<file path="config.mk">
export PLATFORM = asap7
export DESIGN_NAME = rram_wv_ctrl
export DESIGN_NICKNAME = d
export VERILOG_FILES = /design/src/rtl/rram_ctrl_pkg.sv /design/src/rtl/rram_wv_ctrl.sv
export SDC_FILE = /design/constraint.sdc
export NUM_CORES = 1
export LEC_CHECK = 0
export BUFFER_PORTS_ARGS = -buffer_cell BUFx4_ASAP7_75t_R
export CORE_MARGIN = 1.2
export CORE_UTILIZATION = 56
export CORNER = TC
export CTS_BUF_LIST = BUFx8_ASAP7_75t_R
export DETAILED_ROUTE_END_ITERATION = 8
export PLACE_DENSITY = 0.84
export SYNTH_ARGS = -nofsm -noshare
export SYNTH_HDL_FRONTEND = slang
export SYNTH_SLANG_ARGS = --single-unit
</file>
<file path="constraint.sdc">
# times in ps, capacitances in fF
create_clock -name clk0 -period 475 [get_ports clk0]
set_clock_uncertainty 15 [all_clocks]
set_input_delay 23.75 -clock clk0 [delete_from_list [all_inputs] [get_ports clk0]]
set_output_delay 23.75 -clock clk0 [all_outputs]
set_load 5 [all_outputs]
</file>
<file path="src/rtl/rram_ctrl_pkg.sv">
// rtl/rram_ctrl_pkg.sv - shared types and default sizes for the RRAM write-verify controller
package rram_ctrl_pkg;

    localparam int DATA_WIDTH_DEF = 16;
    localparam int ADDR_WIDTH_DEF = 6;
    localparam int MAX_RETRY_DEF  = 3;
    localparam int FAIL_CNT_W     = 8;

    typedef enum logic [2:0] {
        ST_IDLE,
        ST_READ,
        ST_RCAP,
        ST_WRITE,
        ST_VERIFY,
        ST_VCAP,
        ST_RESP
    } state_e;

endpackage

</file>
<file path="src/rtl/rram_wv_ctrl.sv">
// rtl/rram_wv_ctrl.sv - request-side RRAM controller with write, read-back verify and bounded retry
module rram_wv_ctrl
    import rram_ctrl_pkg::*;
#(
    parameter int DATA_WIDTH = DATA_WIDTH_DEF,
    parameter int ADDR_WIDTH = ADDR_WIDTH_DEF,
    parameter int MAX_RETRY  = MAX_RETRY_DEF,
    parameter int RW         = $clog2(MAX_RETRY + 1)
) (
    input  logic                  clk0,
    input  logic                  rst0_n,
    input  logic                  req_valid,
    output logic                  req_ready,
    input  logic                  req_write,
    input  logic [ADDR_WIDTH-1:0] req_addr,
    input  logic [DATA_WIDTH-1:0] req_wdata,
    output logic                  rsp_valid,
    input  logic                  rsp_ready,
    output logic [DATA_WIDTH-1:0] rsp_rdata,
    output logic                  rsp_fail,
    output logic [RW-1:0]         rsp_retries,
    output logic [FAIL_CNT_W-1:0] fail_cnt,
    output logic                  csb0,
    output logic                  web0,
    output logic [ADDR_WIDTH-1:0] addr0,
    output logic [DATA_WIDTH-1:0] din0,
    input  logic [DATA_WIDTH-1:0] dout0
);

    localparam logic [RW-1:0] RETRY_LIMIT = RW'(MAX_RETRY);

    state_e                state_q, state_d;
    logic                  csb0_q, csb0_d;
    logic                  web0_q, web0_d;
    logic [ADDR_WIDTH-1:0] addr0_q, addr0_d;
    logic [DATA_WIDTH-1:0] din0_q, din0_d;
    logic [DATA_WIDTH-1:0] wdata_q, wdata_d;
    logic [RW-1:0]         retry_q, retry_d;
    logic                  rsp_valid_q, rsp_valid_d;
    logic [DATA_WIDTH-1:0] rsp_rdata_q, rsp_rdata_d;
    logic                  rsp_fail_q, rsp_fail_d;
    logic [FAIL_CNT_W-1:0] fail_cnt_q, fail_cnt_d;

    // Macro pins are computed from the next state so they are valid for the access edge.
    always_comb begin
        state_d     = state_q;
        csb0_d      = 1'b1;
        web0_d      = 1'b1;
        addr0_d     = addr0_q;
        din0_d      = din0_q;
        wdata_d     = wdata_q;
        retry_d     = retry_q;
        rsp_valid_d = rsp_valid_q;
        rsp_rdata_d = rsp_rdata_q;
        rsp_fail_d  = rsp_fail_q;
        fail_cnt_d  = fail_cnt_q;
        case (state_q)
            ST_IDLE: begin
                if (req_valid) begin
                    addr0_d    = req_addr;
                    wdata_d    = req_wdata;
                    retry_d    = '0;
                    rsp_fail_d = 1'b0;
                    csb0_d     = 1'b0;
                    if (req_write) begin
                        state_d = ST_WRITE;
                        web0_d  = 1'b0;
                        din0_d  = req_wdata;
                    end else begin
                        state_d = ST_READ;
                    end
                end
            end
            ST_READ: state_d = ST_RCAP;
            ST_RCAP: begin
                rsp_rdata_d = dout0;
                rsp_valid_d = 1'b1;
                state_d     = ST_RESP;
            end
            ST_WRITE: begin
                csb0_d  = 1'b0;
                state_d = ST_VERIFY;
            end
            ST_VERIFY: state_d = ST_VCAP;
            ST_VCAP: begin
                rsp_rdata_d = dout0;
                if (dout0 == wdata_q) begin
                    rsp_valid_d = 1'b1;
                    state_d     = ST_RESP;
                end else if (retry_q != RETRY_LIMIT) begin
                    retry_d = retry_q + 1'b1;
                    csb0_d  = 1'b0;
                    web0_d  = 1'b0;
                    state_d = ST_WRITE;
                end else begin
                    rsp_fail_d  = 1'b1;
                    rsp_valid_d = 1'b1;
                    if (fail_cnt_q != '1) begin
                        fail_cnt_d = fail_cnt_q + 1'b1;
                    end
                    state_d = ST_RESP;
                end
            end
            ST_RESP: begin
                if (rsp_ready) begin
                    rsp_valid_d = 1'b0;
                    state_d     = ST_IDLE;
                end
            end
            default: state_d = ST_IDLE;
        endcase
    end

    always_ff @(posedge clk0) begin
        if (!rst0_n) begin
            state_q     <= ST_IDLE;
            csb0_q      <= 1'b1;
            web0_q      <= 1'b1;
            addr0_q     <= '0;
            din0_q      <= '0;
            wdata_q     <= '0;
            retry_q     <= '0;
            rsp_valid_q <= 1'b0;
            rsp_rdata_q <= '0;
            rsp_fail_q  <= 1'b0;
            fail_cnt_q  <= '0;
        end else begin
            state_q     <= state_d;
            csb0_q      <= csb0_d;
            web0_q      <= web0_d;
            addr0_q     <= addr0_d;
            din0_q      <= din0_d;
            wdata_q     <= wdata_d;
            retry_q     <= retry_d;
            rsp_valid_q <= rsp_valid_d;
            rsp_rdata_q <= rsp_rdata_d;
            rsp_fail_q  <= rsp_fail_d;
            fail_cnt_q  <= fail_cnt_d;
        end
    end

    assign req_ready   = (state_q == ST_IDLE) && rst0_n;
    assign rsp_valid   = rsp_valid_q;
    assign rsp_rdata   = rsp_rdata_q;
    assign rsp_fail    = rsp_fail_q;
    assign rsp_retries = retry_q;
    assign fail_cnt    = fail_cnt_q;
    assign csb0        = csb0_q;
    assign web0        = web0_q;
    assign addr0       = addr0_q;
    assign din0        = din0_q;

endmodule

</file>
<file path="asap7_excerpts/config.mk">
# Some lines of asap7/config.mk
# A value set with ?= is a default, which the design's own settings replace.
export DONT_USE_CELLS          = *x1p*_ASAP7* *xp*_ASAP7*
export DONT_USE_CELLS          += SDF* ICG*
export MIN_ROUTING_LAYER       ?= M2
export MIN_CLK_ROUTING_LAYER   ?= M4
export MAX_ROUTING_LAYER       ?= M7
</file>
<file path="asap7_excerpts/tech.lef">
# Some lines of asap7/lef/asap7_tech_1x_201209.lef
LAYER M1
  TYPE ROUTING ;
  DIRECTION VERTICAL ;
  PITCH 0.036 ;
  WIDTH 0.018 ;
END M1
LAYER M2
  TYPE ROUTING ;
  DIRECTION HORIZONTAL ;
  WIDTH 0.018 ;
  PITCH 0.045 0.036 ;
END M2
LAYER M3
  TYPE ROUTING ;
  DIRECTION VERTICAL ;
  PITCH 0.036 ;
  WIDTH 0.018 ;
END M3
LAYER M4
  TYPE ROUTING ;
  DIRECTION HORIZONTAL ;
  PITCH 0.048 ;
  WIDTH 0.024 ;
END M4
LAYER M5
  TYPE ROUTING ;
  DIRECTION VERTICAL ;
  PITCH 0.048 ;
  WIDTH 0.024 ;
END M5
LAYER M6
  TYPE ROUTING ;
  DIRECTION HORIZONTAL ;
  PITCH 0.064 ;
  WIDTH 0.032 ;
END M6
LAYER M7
  TYPE ROUTING ;
  DIRECTION VERTICAL ;
  PITCH 0.064 ;
  WIDTH 0.032 ;
  TYPE ROUTING ;
  DIRECTION VERTICAL ;
END M7
# Some lines of asap7/lef/asap7sc7p5t_28_R_1x_220121a.lef
SITE asap7sc7p5t
  CLASS CORE ;
  SIZE 0.054 BY 0.270 ;
END asap7sc7p5t
</file>
<file path="asap7_excerpts/setRC.tcl">
# Some lines of asap7/setRC.tcl
# kohm/um and fF/um, for estimates until the routed wires are extracted.
set_layer_rc -layer M2 -resistance 4.62311E-02 -capacitance 1.84542E-01
set_layer_rc -layer M3 -resistance 3.63251E-02 -capacitance 1.53955E-01
set_layer_rc -layer M4 -resistance 2.03083E-02 -capacitance 1.89434E-01
set_layer_rc -layer M5 -resistance 1.93005E-02 -capacitance 1.71593E-01
set_layer_rc -layer M6 -resistance 1.18619E-02 -capacitance 1.76146E-01
set_layer_rc -layer M7 -resistance 1.25311E-02 -capacitance 1.47030E-01
set_wire_rc -signal -resistance 3.23151E-02 -capacitance 1.73323E-01
set_wire_rc -clock -resistance 5.13971E-02 -capacitance 1.44549E-01
</file>
<file path="asap7_excerpts/cells.lib">
/* Parts of the Liberty data used for synthesis and timing (excerpt, values as in the source).
   Cells: for some kinds of gate, the type with the most instances after synthesis. Some cells of
   the worst setup path after synthesis are included. Delay tables are given for some arcs of that
   path. Further tables are examples, with their first few index points only. All files have the
   units and conditions of the first. Other cells, attributes and tables are omitted. */
/* asap7/lib/NLDM/asap7sc7p5t_AO_RVT_TT_nldm_211120.lib.gz */
library (asap7sc7p5t_AO_RVT_TT_nldm_211120) {
  delay_model : table_lookup;
  capacitive_load_unit (1,ff);
  leakage_power_unit : "1pW";
  time_unit : "1ps";
  voltage_unit : "1V";
  nom_temperature : 25;
  nom_voltage : 0.7;
  operating_conditions (PVT_0P7V_25C) {
    process : 1;
    temperature : 25;
    voltage : 0.7;
  }
  cell (AO21x1_ASAP7_75t_R) {
    area : 0.08748;
    leakage_power () {
      value : 121.333;
    }
    pin (Y) {
      direction : output;
      function : "(A1 * A2) + (B)";
    }
    pin (A1) {
      direction : input;
      capacitance : 0.556025;
    }
    pin (A2) {
      direction : input;
      capacitance : 0.57002;
    }
    pin (B) {
      direction : input;
      capacitance : 0.570737;
    }
  }
}
/* asap7/lib/NLDM/asap7sc7p5t_INVBUF_RVT_TT_nldm_220122.lib.gz */
library (asap7sc7p5t_INVBUF_RVT_TT_nldm_211120) {
  cell (INVx1_ASAP7_75t_R) {
    area : 0.04374;
    leakage_power () {
      value : 51.1588;
    }
    pin (Y) {
      direction : output;
      function : "!A";
    }
    pin (A) {
      direction : input;
      capacitance : 0.619928;
    }
  }
}
/* asap7/lib/NLDM/asap7sc7p5t_OA_RVT_TT_nldm_211120.lib.gz */
library (asap7sc7p5t_OA_RVT_TT_nldm_211120) {
  lu_table_template (delay_template_7x7_x1) {
    variable_1 : input_net_transition;
    variable_2 : total_output_net_capacitance;
  }
  power_lut_template (power_template_7x7_x1) {
    variable_1 : input_transition_time;
    variable_2 : total_output_net_capacitance;
  }
  cell (OA211x2_ASAP7_75t_R) {
    area : 0.11664;
    leakage_power () {
      value : 158.446;
    }
    pin (Y) {
      direction : output;
      function : "(A1 * B * C) + (A2 * B * C)";
      internal_power () {
        related_pin : "C";
        when : "(!A1 * A2 * B)";
        rise_power (power_template_7x7_x1) {
          index_1 ("5, 10");
          index_2 ("1.44, 2.88");
          values ( \
            "0.182451, 0.188444", \
            "0.18054, 0.186668" \
          );
        }
      }
    }
    pin (A1) {
      direction : input;
      capacitance : 0.488092;
    }
    pin (A2) {
      direction : input;
      capacitance : 0.516908;
    }
    pin (B) {
      direction : input;
      capacitance : 0.393812;
    }
    pin (C) {
      direction : input;
      capacitance : 0.404454;
    }
  }
  cell (OA21x2_ASAP7_75t_R) {
    area : 0.10206;
    pin (Y) {
      direction : output;
      function : "(A1 * B) + (A2 * B)";
      timing () {
        related_pin : "A1";
        timing_sense : positive_unate;
        timing_type : combinational;
        cell_rise (delay_template_7x7_x1) {
          index_1 ("5, 10, 20, 40, 80, 160, 320");
          index_2 ("1.44, 2.88, 5.76, 11.52, 23.04, 46.08, 92.16");
          values ( \
            "21.0349, 24.7127, 31.0961, 42.888, 65.8592, 111.526, 202.702", \
            "22.5516, 26.2269, 32.6024, 44.4034, 67.3865, 113.053, 204.213", \
            "25.8528, 29.4723, 35.859, 47.6353, 70.6087, 116.278, 207.46", \
            "31.4207, 35.1185, 41.488, 53.3278, 76.3307, 122.024, 213.208", \
            "39.0918, 42.889, 49.3248, 61.2205, 84.3366, 130.022, 221.215", \
            "49.5126, 53.5061, 60.0619, 71.9549, 95.0135, 140.977, 232.102", \
            "62.9081, 67.4055, 74.4146, 86.3333, 109.276, 155.125, 246.276" \
          );
        }
      }
    }
    pin (A1) {
      direction : input;
      capacitance : 0.554684;
    }
    pin (A2) {
      direction : input;
      capacitance : 0.584891;
    }
    pin (B) {
      direction : input;
      capacitance : 0.572654;
    }
  }
}
/* asap7/lib/NLDM/asap7sc7p5t_SEQ_RVT_TT_nldm_220123.lib */
library (asap7sc7p5t_SEQ_RVT_TT_nldm_220123) {
  power_lut_template (passive_power_template_7x1) {
    variable_1 : input_transition_time;
  }
  cell (DFFHQNx1_ASAP7_75t_R) {
    area : 0.2916;
    leakage_power () {
      value : 229.737;
    }
    pin (QN) {
      direction : output;
      function : "IQN";
    }
    pin (CLK) {
      direction : input;
      capacitance : 0.474736;
      internal_power () {
        when : "(!D * !QN)";
        fall_power (passive_power_template_7x1) {
          index_1 ("5, 10, 20");
          values ( \
            "0.573837, 0.570405, 0.564506" \
          );
        }
      }
    }
    pin (D) {
      direction : input;
      capacitance : 0.558822;
    }
    ff (IQN,IQNN) {
      clocked_on : "CLK";
      next_state : "!D";
    }
  }
}
/* asap7/lib/NLDM/asap7sc7p5t_SIMPLE_RVT_TT_nldm_211120.lib.gz */
library (asap7sc7p5t_SIMPLE_RVT_TT_nldm_211120) {
  lu_table_template (delay_template_7x7_x1) {
    variable_1 : input_net_transition;
    variable_2 : total_output_net_capacitance;
  }
  cell (NAND2x1_ASAP7_75t_R) {
    area : 0.08748;
    leakage_power () {
      value : 91.2355;
    }
    pin (Y) {
      direction : output;
      function : "(!A) + (!B)";
    }
    pin (A) {
      direction : input;
      capacitance : 0.990183;
    }
    pin (B) {
      direction : input;
      capacitance : 0.990331;
    }
  }
  cell (NOR3x2_ASAP7_75t_R) {
    area : 0.2916;
    pin (Y) {
      direction : output;
      function : "(!A * !B * !C)";
      timing () {
        related_pin : "C";
        timing_sense : negative_unate;
        timing_type : combinational;
        cell_rise (delay_template_7x7_x1) {
          index_1 ("5, 10, 20, 40, 80, 160, 320");
          index_2 ("1.44, 2.88, 5.76, 11.52, 23.04, 46.08, 92.16");
          values ( \
            "12.25, 15.1724, 20.9265, 32.3426, 55.1275, 100.612, 191.582", \
            "13.7097, 16.6431, 22.4165, 33.8504, 56.6273, 102.135, 193.109", \
            "15.9975, 19.035, 24.8371, 36.2898, 59.1034, 104.605, 195.559", \
            "19.0341, 22.4728, 28.8302, 40.5325, 63.308, 108.853, 199.869", \
            "22.8087, 26.9339, 34.3221, 47.3751, 71.1116, 116.78, 207.833", \
            "26.4453, 31.983, 41.2857, 57.0135, 84.0632, 131.96, 223.193", \
            "28.2067, 35.9803, 48.9857, 69.3658, 102.296, 157.346, 253.647" \
          );
        }
      }
    }
    pin (A) {
      direction : input;
      capacitance : 2.66285;
    }
    pin (B) {
      direction : input;
      capacitance : 2.60414;
    }
    pin (C) {
      direction : input;
      capacitance : 2.40228;
    }
  }
  cell (OR3x2_ASAP7_75t_R) {
    area : 0.10206;
    pin (Y) {
      direction : output;
      function : "(A) + (B) + (C)";
      timing () {
        related_pin : "C";
        timing_sense : positive_unate;
        timing_type : combinational;
        cell_fall (delay_template_7x7_x1) {
          index_1 ("5, 10, 20, 40, 80, 160, 320");
          index_2 ("1.44, 2.88, 5.76, 11.52, 23.04, 46.08, 92.16");
          values ( \
            "35.0402, 39.1877, 45.799, 56.8547, 76.6244, 114.465, 189.48", \
            "36.1763, 40.3225, 46.9183, 57.9874, 77.7488, 115.599, 190.615", \
            "38.1917, 42.3487, 48.9779, 60.0371, 79.8043, 117.647, 192.675", \
            "42.0813, 46.2295, 52.843, 63.8436, 83.6166, 121.312, 196.322", \
            "48.1552, 52.4161, 59.243, 70.4861, 90.3417, 128.208, 203.253", \
            "57.3211, 61.8759, 69.0057, 80.5717, 100.905, 138.785, 213.782", \
            "71.7453, 76.6106, 84.2146, 96.2526, 116.785, 155.01, 230.372" \
          );
        }
      }
    }
    pin (A) {
      direction : input;
      capacitance : 0.59146;
    }
    pin (B) {
      direction : input;
      capacitance : 0.551112;
    }
    pin (C) {
      direction : input;
      capacitance : 0.58047;
    }
  }
}
</file>
# --- After elaboration in Yosys (flattened, before gate mapping) ---
# Index checks and enable logic that the tools add are counted.
word_totals:
  in_bits: 43
  output_inout_bits: 53
  elab_cells: 66
  register_bits: 71
op_classes:
  reduce_logical: 12
  muxes: 24
  addsub: 2
  bitwise: 2
  n_eq_ne: 15
ops:
  columns: ["op", "count"]
  rows:
  - ["3-bit one-hot mux with 7 select lines", 1]
  - ["16-bit equality test", 1]
  - ["3-bit two-way mux", 4]
  - ["2-bit inequality test, second input constant", 6]
  - ["4-bit AND reduction", 3]
  - ["1-bit two-way mux", 10]
  - ["3-bit equality test, second input constant", 3]
  - ["8-bit by 1-bit adder with 8-bit output, second input constant", 1]
  - ["2-bit two-way mux", 4]
  - ["8-bit inequality test, second input constant", 1]
  - ["3-bit by 2-bit equality test with 1-bit output, second input constant", 2]
  - ["1-bit one-hot mux with 3 select lines", 2]
  - ["3-bit AND reduction", 2]
  - ["1-bit one-hot mux with 2 select lines", 2]
  - ["2-bit one-hot mux with 2 select lines", 1]
  - ["2-bit AND reduction", 2]
  - ["3-bit by 1-bit equality test with 1-bit output, second input constant", 1]
  - ["3-bit logical NOT", 1]
  - ["3-bit inequality test, second input constant", 1]
  - ["3-bit nonzero test", 1]
  - ["2-bit by 1-bit adder with 2-bit output, second input constant", 1]
  - ["1-bit inverter", 2]
  - ["2-bit nonzero test", 1]
  - ["2-bit OR reduction", 1]
  - ["1-bit logical AND", 1]

# --- Longest topological paths before layout ---
logic_depth:
  ltp_word: 4
  ltp_mapped: 7
  mapped_depth_nobuf: 6

# --- Least setup slack after synthesis ---
# OpenSTA, ideal clock, no wires.
synth_path:
  kind: "register -> register"
  startpoint: "register fail_cnt_q[2] (netlist: fail_cnt[2])"
  endpoint: "register fail_cnt_q[3] (netlist: fail_cnt[3])"
  setup_ps: 17.7
  t_required_ps: 442.3
  path_stages_with_launch: 7
  slack_ps: 189.1
  n_path_buf: 0
  period_less_slack_ps: 285.9
  arrival_time_ps: 253.1
  cell_sequence: "DFFHQNx1 -> OR4x1 -> OR3x2 -> NOR3x2 -> OR5x2 -> OA21x2 -> OA21x2"
synth_via:
  elab_chain_cells: 2
  word_cells_on_any_way: 3
  cone_classes: "add/sub: 1; eq/ne: 1; reduce/logical: 1"
synth_rtl:
  columns: ["element", "line_no", "source"]
  rows:
  - ["start, declared", "rram_wv_ctrl.sv:42", "logic [FAIL_CNT_W-1:0] fail_cnt_q, fail_cnt_d;"]
  - ["start signal, assigned", "rram_wv_ctrl.sv:138", "fail_cnt_q <= fail_cnt_d;"]
  - ["parallel branches: the longest is 2 deep, another holds 8-bit by 1-bit adder with 8-bit output", null, null]
# Parallel ways; which one is timed is not known.
# A chain may end at the register's enable or synchronous reset.

# --- Worst setup path after layout ---
layout_path:
  startpoint: "register state_q[0]"
  endpoint: "register rsp_rdata_q[14] (netlist: rsp_rdata[14])"
layout_via:
  elab_chain_cells: 2
  word_cells_on_any_way: 3
  cone_classes: "eq/ne: 2; reduce/logical: 1"
layout_rtl:
  columns: ["element", "line_no", "source"]
  rows:
  - ["start, declared", "rram_wv_ctrl.sv:32", "state_e state_q, state_d;"]
  - ["start signal, assigned", "rram_wv_ctrl.sv:128", "state_q <= state_d;"]
  - ["3-bit equality test / 3-bit by 2-bit equality test with 1-bit output (equally long branches)", "rram_wv_ctrl.sv:57", "case (state_q)"]
  - ["2-bit OR reduction (no line) (*)", null, null]
  - ["end signal, assigned", "rram_wv_ctrl.sv:136", "rsp_rdata_q <= rsp_rdata_d;"]
  - ["end, declared", "rram_wv_ctrl.sv:40", "logic [DATA_WIDTH-1:0] rsp_rdata_q, rsp_rdata_d;"]
# Every way passes the cells marked *; elsewhere a longest branch is shown, timed or not.

# --- Cells and area after synthesis, for the excerpt's cell types ---
synth_cell_usage:
  columns: ["lib_cell", "count", "total_area_um2"]
  rows:
  - ["DFFHQNx1", 71, 20.704]
  - ["OA211x2", 58, 6.765]
  - ["INVx1", 58, 2.537]
  - ["NAND2x1", 38, 3.324]
  - ["AO21x1", 21, 1.837]
  - ["OA21x2", 6, 0.612]
  - ["NOR3x2", 1, 0.292]
  - ["OR3x2", 1, 0.102]
  - ["types not in the excerpt (26)", 101, 11.329]
  - ["all cells", 355, 47.502]

# --- Worst setup path after synthesis, arc by arc ---
# OpenSTA, ideal clock, no wires.
synth_launch:
  kind: "register -> register"
  launch_clock_arrival_ps: 0.0
synth_path_arcs:
  columns: ["lib_cell", "arc", "edge_in_out", "input_transition_ps", "load_cap_fF", "cell_delay_ps", "t_out_ps"]
  rows:
  - ["DFFHQNx1", "CLK to QN", "rise to fall", 0.0, 3.48, 59.8, 59.8]
  - ["OR4x1", "C to Y", "fall to fall", 38.7, 1.72, 48.0, 107.8]
  - ["OR3x2", "C to Y", "fall to fall", 21.2, 5.70, 49.1, 156.8]
  - ["NOR3x2", "C to Y", "fall to rise", 29.1, 4.06, 23.1, 179.9]
  - ["OR5x2", "D to Y", "rise to rise", 33.4, 1.76, 32.2, 212.1]
  - ["OA21x2", "A2 to Y", "rise to rise", 13.6, 0.55, 20.8, 232.9]
  - ["OA21x2", "A1 to Y", "rise to rise", 9.6, 0.56, 20.2, 253.1]
synth_capture:
  arrival_time_ps: 253.1
  t_required_ps: 442.3
  slack_ps: 189.1

==> results_tabular.tex <==
\begin{tabular}{lr}
\hline
Metric & Value \\
\hline
\multicolumn{2}{l}{\textbf{Setup path}} \\
Startpoint of the worst-slack reg-to-reg timing path & state\_q[0]\$\_SDFFE\_PN0P\_ \\
Critical Path RT & 506 ps \\
Crit path from & state\_q[0]\$\_SDFFE\_PN0P\_ \\
Cells traversed along the worst timing path & INVx1 > NAND2x1 > NOR2x1 > AOI21x1 > BUFx3 > NAND2x1 > OA211x2 \\
Slowest cell on the critical path & DFFHQNx1\_ASAP7\_75t\_R \\
End point of the critical path & rsp\_rdata[14]\$\_SDFFE\_PN0P\_ \\
Maximum fanout encountered on the critical timing path & 18 \\
Delay of the slowest critical-path stage & 75 ps \\
Worst setup slack for register-to-register paths & 121 ps \\
Critical path arrival & 385 ps \\
Cell count of the worst reg-to-reg path & 7 \\
Crit-path most repeated cell & NAND2x1\_ASAP7\_75t\_R \\
Sort of element at the start of the critical path & flop \\
Kind of capture point of the worst setup path & flop \\
R2r endpoint & rsp\_rdata[14]\$\_SDFFE\_PN0P\_ \\
Critical path start-end classification & flop to flop \\
\multicolumn{2}{l}{\textbf{Global route}} \\
Largest net degree at the start of global routing & 68 \\
Number of global-route vias before repair & 3451 \\
Total grt overflow & 0 \\
Global-route wire length before repair & 1600 um \\
GR Util All Layers & 9.02\% \\
\multicolumn{2}{l}{\textbf{Place}} \\
Port Buffers & 95 \\
Sum of net half-perimeters after detailed placement & 716 um \\
Routability cong. & 0.575 \\
\multicolumn{2}{l}{\textbf{Synth}} \\
Adder and majority cell fraction of the synthesized area & 0\% \\
Yosys top cell area share & 43.6\% \\
Average cell area after synthesis & 0.134 um\^{}2 \\
Post-synthesis cell type with the largest combined area & DFFHQNx1\_ASAP7\_75t\_R \\
Synthesized instance count & 355 \\
Async set-or-reset flop fraction in the synthesized netlist & 0\% \\
Leading cell types by total area after synthesis & DFFHQNx1\_ASAP7\_75t\_R, OA211x2\_ASAP7\_75t\_R, NAND2x1\_ASAP7\_75t\_R, INVx1\_ASAP7\_75t\_R, AO21x1\_ASAP7\_75t\_R \\
Sequential area share after synthesis & 43.6\% \\
Number of library cell types mapped by synthesis & 34 \\
Number of storage elements in the synthesis netlist & 71 \\
Most common library cells after synthesis & DFFHQNx1\_ASAP7\_75t\_R, INVx1\_ASAP7\_75t\_R, OA211x2\_ASAP7\_75t\_R \\
Yosys synthesis warning count & 1 \\
Simple logic cell fraction of the synthesized area & 17.7\% \\
Net count after synthesis & 398 \\
Fraction of synthesized cell area in xor and xnor cells & 5.65\% \\
Combinational family with the most area after synthesis & compound AO/OA/AOI/OAI gates \\
Most used standard cell by instance count after synthesis & DFFHQNx1\_ASAP7\_75t\_R \\
Area of the mapped netlist & 47.5 um\^{}2 \\
Compound-Gate Fraction of Synth Area & 23.7\% \\
Dominant synthesized flop cell & DFFHQNx1\_ASAP7\_75t\_R \\
\multicolumn{2}{l}{\textbf{Run status}} \\
Outcome & completed \\
\multicolumn{2}{l}{\textbf{Floorplan}} \\
Cell Rows & 33 \\
Starting density of the core & 58.4\% \\
Chip Width & 11.6 um \\
Area enclosed by the die boundary & 135 um\^{}2 \\
Ports placed on the boundary & 96 \\
Die Span Y & 11.6 um \\
Core box area & 81.3 um\^{}2 \\
\multicolumn{2}{l}{\textbf{STA}} \\
Measured slew at the worst slew-check pin & 125 ps \\
Final-report hold violation count & 0 \\
Final-report max-slew violation count & 0 \\
Final sum of negative setup slack & 0 ps \\
Tightest slew margin relative to the limit & 60.9\% \\
Min cycle time layout & 354 ps \\
Final setup violation count & 0 \\
Share of the clock period used by the worst path & 74.5\% \\
Setup repair after global routing missed its margin & false \\
Upper clock frequency limit & 2.83 GHz \\
WHS & 8.41 ps \\
\multicolumn{2}{l}{\textbf{Final layout}} \\
Share of post-route cells with drive strength above 1 & 50.4\% \\
Layout area overhead & 30.7\% \\
Final net count & 517 \\
Number of antenna cells inserted & 0 \\
Area of combinational cells with multiple inputs & 22.3 um\^{}2 \\
Number of fill cells & 373 \\
Final core area utilization & 76.3\% \\
Register Area & 20.7 um\^{}2 \\
\multicolumn{2}{l}{\textbf{Pwr}} \\
Largest voltage drop on the vdd net & 3.74 mV \\
Static Leakage & 58.7 nW \\
Power density cells & 11000 mW/mm\^{}2 \\
\multicolumn{2}{l}{\textbf{Route}} \\
Wire length on M2 & 371 um \\
Total length of routed wires & 971 um \\
Via total after detailed routing & 3522 \\
Post-route DRC & 0 \\
Number of optimization iterations in the first detailed-route pass & 2 \\
WL M4 & 90 um \\
M3 layer wire length in the routed design & 447 um \\
Number of vias per cell after detailed routing & 6.47 \\
Post-detailed-route count of antenna-violating nets & 0 \\
Drt wl/cell & 1.78 um \\
Starting DRC count in detailed routing & 103 \\
\multicolumn{2}{l}{\textbf{CTS}} \\
CTS Buf Count & 9 \\
Source-to-sink clock delay at the later pin of the worst-skew pair & 53 ps \\
Clock tree root buffer cell & BUFx8\_ASAP7\_75t\_R \\
Maximum buffer depth of the clock tree & 2 \\
H-tree level count & 3 \\
Clock-pin slew on the worst setup and hold paths & 15 ps \\
CTS tree & done \\
Sinks on the clock net & 71 \\
PostCTS Resize Cnt & 0 \\
\multicolumn{2}{l}{\textbf{Worst hold path}} \\
Type of the worst min-delay path & primary input to flop \\
\multicolumn{2}{l}{\textbf{Flow run}} \\
Maximum capacitance violations & 0 \\
\hline
\end{tabular}
-- worst min-delay path by stage --
stage               depth (start not counted)                      end       from  slack (ps)
floorplan                                   2  state_q[1]$_SDFFE_PN0P_  rsp_ready          25
global placement                            3  state_q[1]$_SDFFE_PN0P_  rsp_ready          50
detailed placement                          3  state_q[1]$_SDFFE_PN0P_  rsp_ready          50
CTS                                         4  state_q[1]$_SDFFE_PN0P_  rsp_ready           7
global route                                4  state_q[1]$_SDFFE_PN0P_  rsp_ready           8
finish                                      4  state_q[1]$_SDFFE_PN0P_  rsp_ready           8
-- registers in the layout, summed over array words and instances (netlist names) --
name / count
addr0: 6
csb0: 1
din0: 16
fail_cnt: 8
rsp_fail: 1
rsp_rdata: 16
rsp_retries: 2
rsp_valid: 1
state_q: 3
wdata_q: 16
web0: 1
-- where the power goes --
part | total (W) | internal (W) | switching (W)
sequential | 0.000273 | 0.000244 | 0.0000285
combinational | 0.000266 | 0.000131 | 0.000135
clock | 0.000143 | 0.0000760 | 0.0000671
total | 0.000682 | 0.000451 | 0.000231
-- routing by layer --
metal,vias up,track usage [%],share of wire (%)
M7,-,0,0
M6,0,0,0
M5,0,4.52,6.4
M4,63,2.85,9.3
M3,214,17.2,46
M2,1829,19.7,38
M1,1416,-,-
-- cells in the final DEF, fill, tap and decap left out, drive strengths merged --
master  instances
AO21           22
AO221           1
OAI21           6
INV            64
AND5            2
AOI221          1
OA21            6
AND3            6
NOR3            3
BUF           141
OR4             4
AND4            2
OR2             7
OR5             2
XOR2           16
AOI21           5
OR3            10
AND2            5
DFFHQN         71
NOR2            6
NAND2          38
AO22            1
OA211          58
AOI22           1
-- kinds of logic after synthesis --
family | after synthesis
AOI/OAI and AO/OA | 101
and+or+nand+nor | 85
buffers and inverters | 82
DFF | 71
xor gates and xnor gates | 16
-- critical path, delay by kind of cell (launching register included) --
| kind | cells | cell delay, ps |
|---|---|---|
| DFF | 1 | 75 |
| AOI/OAI and AO/OA | 2 | 103 |
| and+or+nand+nor | 3 | 66 |
| buffers and inverters | 2 | 83 |
-- cell type report --
class                      instances  area share (%)
multi-input combinational        202            36.0
clock inverter                     5           0.658
tap                               66            3.10
inverter                          59            4.20
clock buffer                      10            2.82
sequential                        71            33.3
timing repair buffer             131            19.9
-- through the flow --
step,power (W),cell area [um^2],cells,setup slack [ps]
floorplan,0.000476,47.5,355,189
global placement,0.000536,57.4,495,143
detailed placement,0.000540,57.4,495,131
CTS,0.000683,62.1,544,125
global route,0.000702,62.1,544,109
finish,0.000682,62.1,544,121
-- timing repair --
item / 4_1_cts / 5_1_grt
setup buffers: 0 / 0
hold endpoints to repair: 51 / 0
hold buffers: 34 / 0
Power figures use the tool's default switching activity.
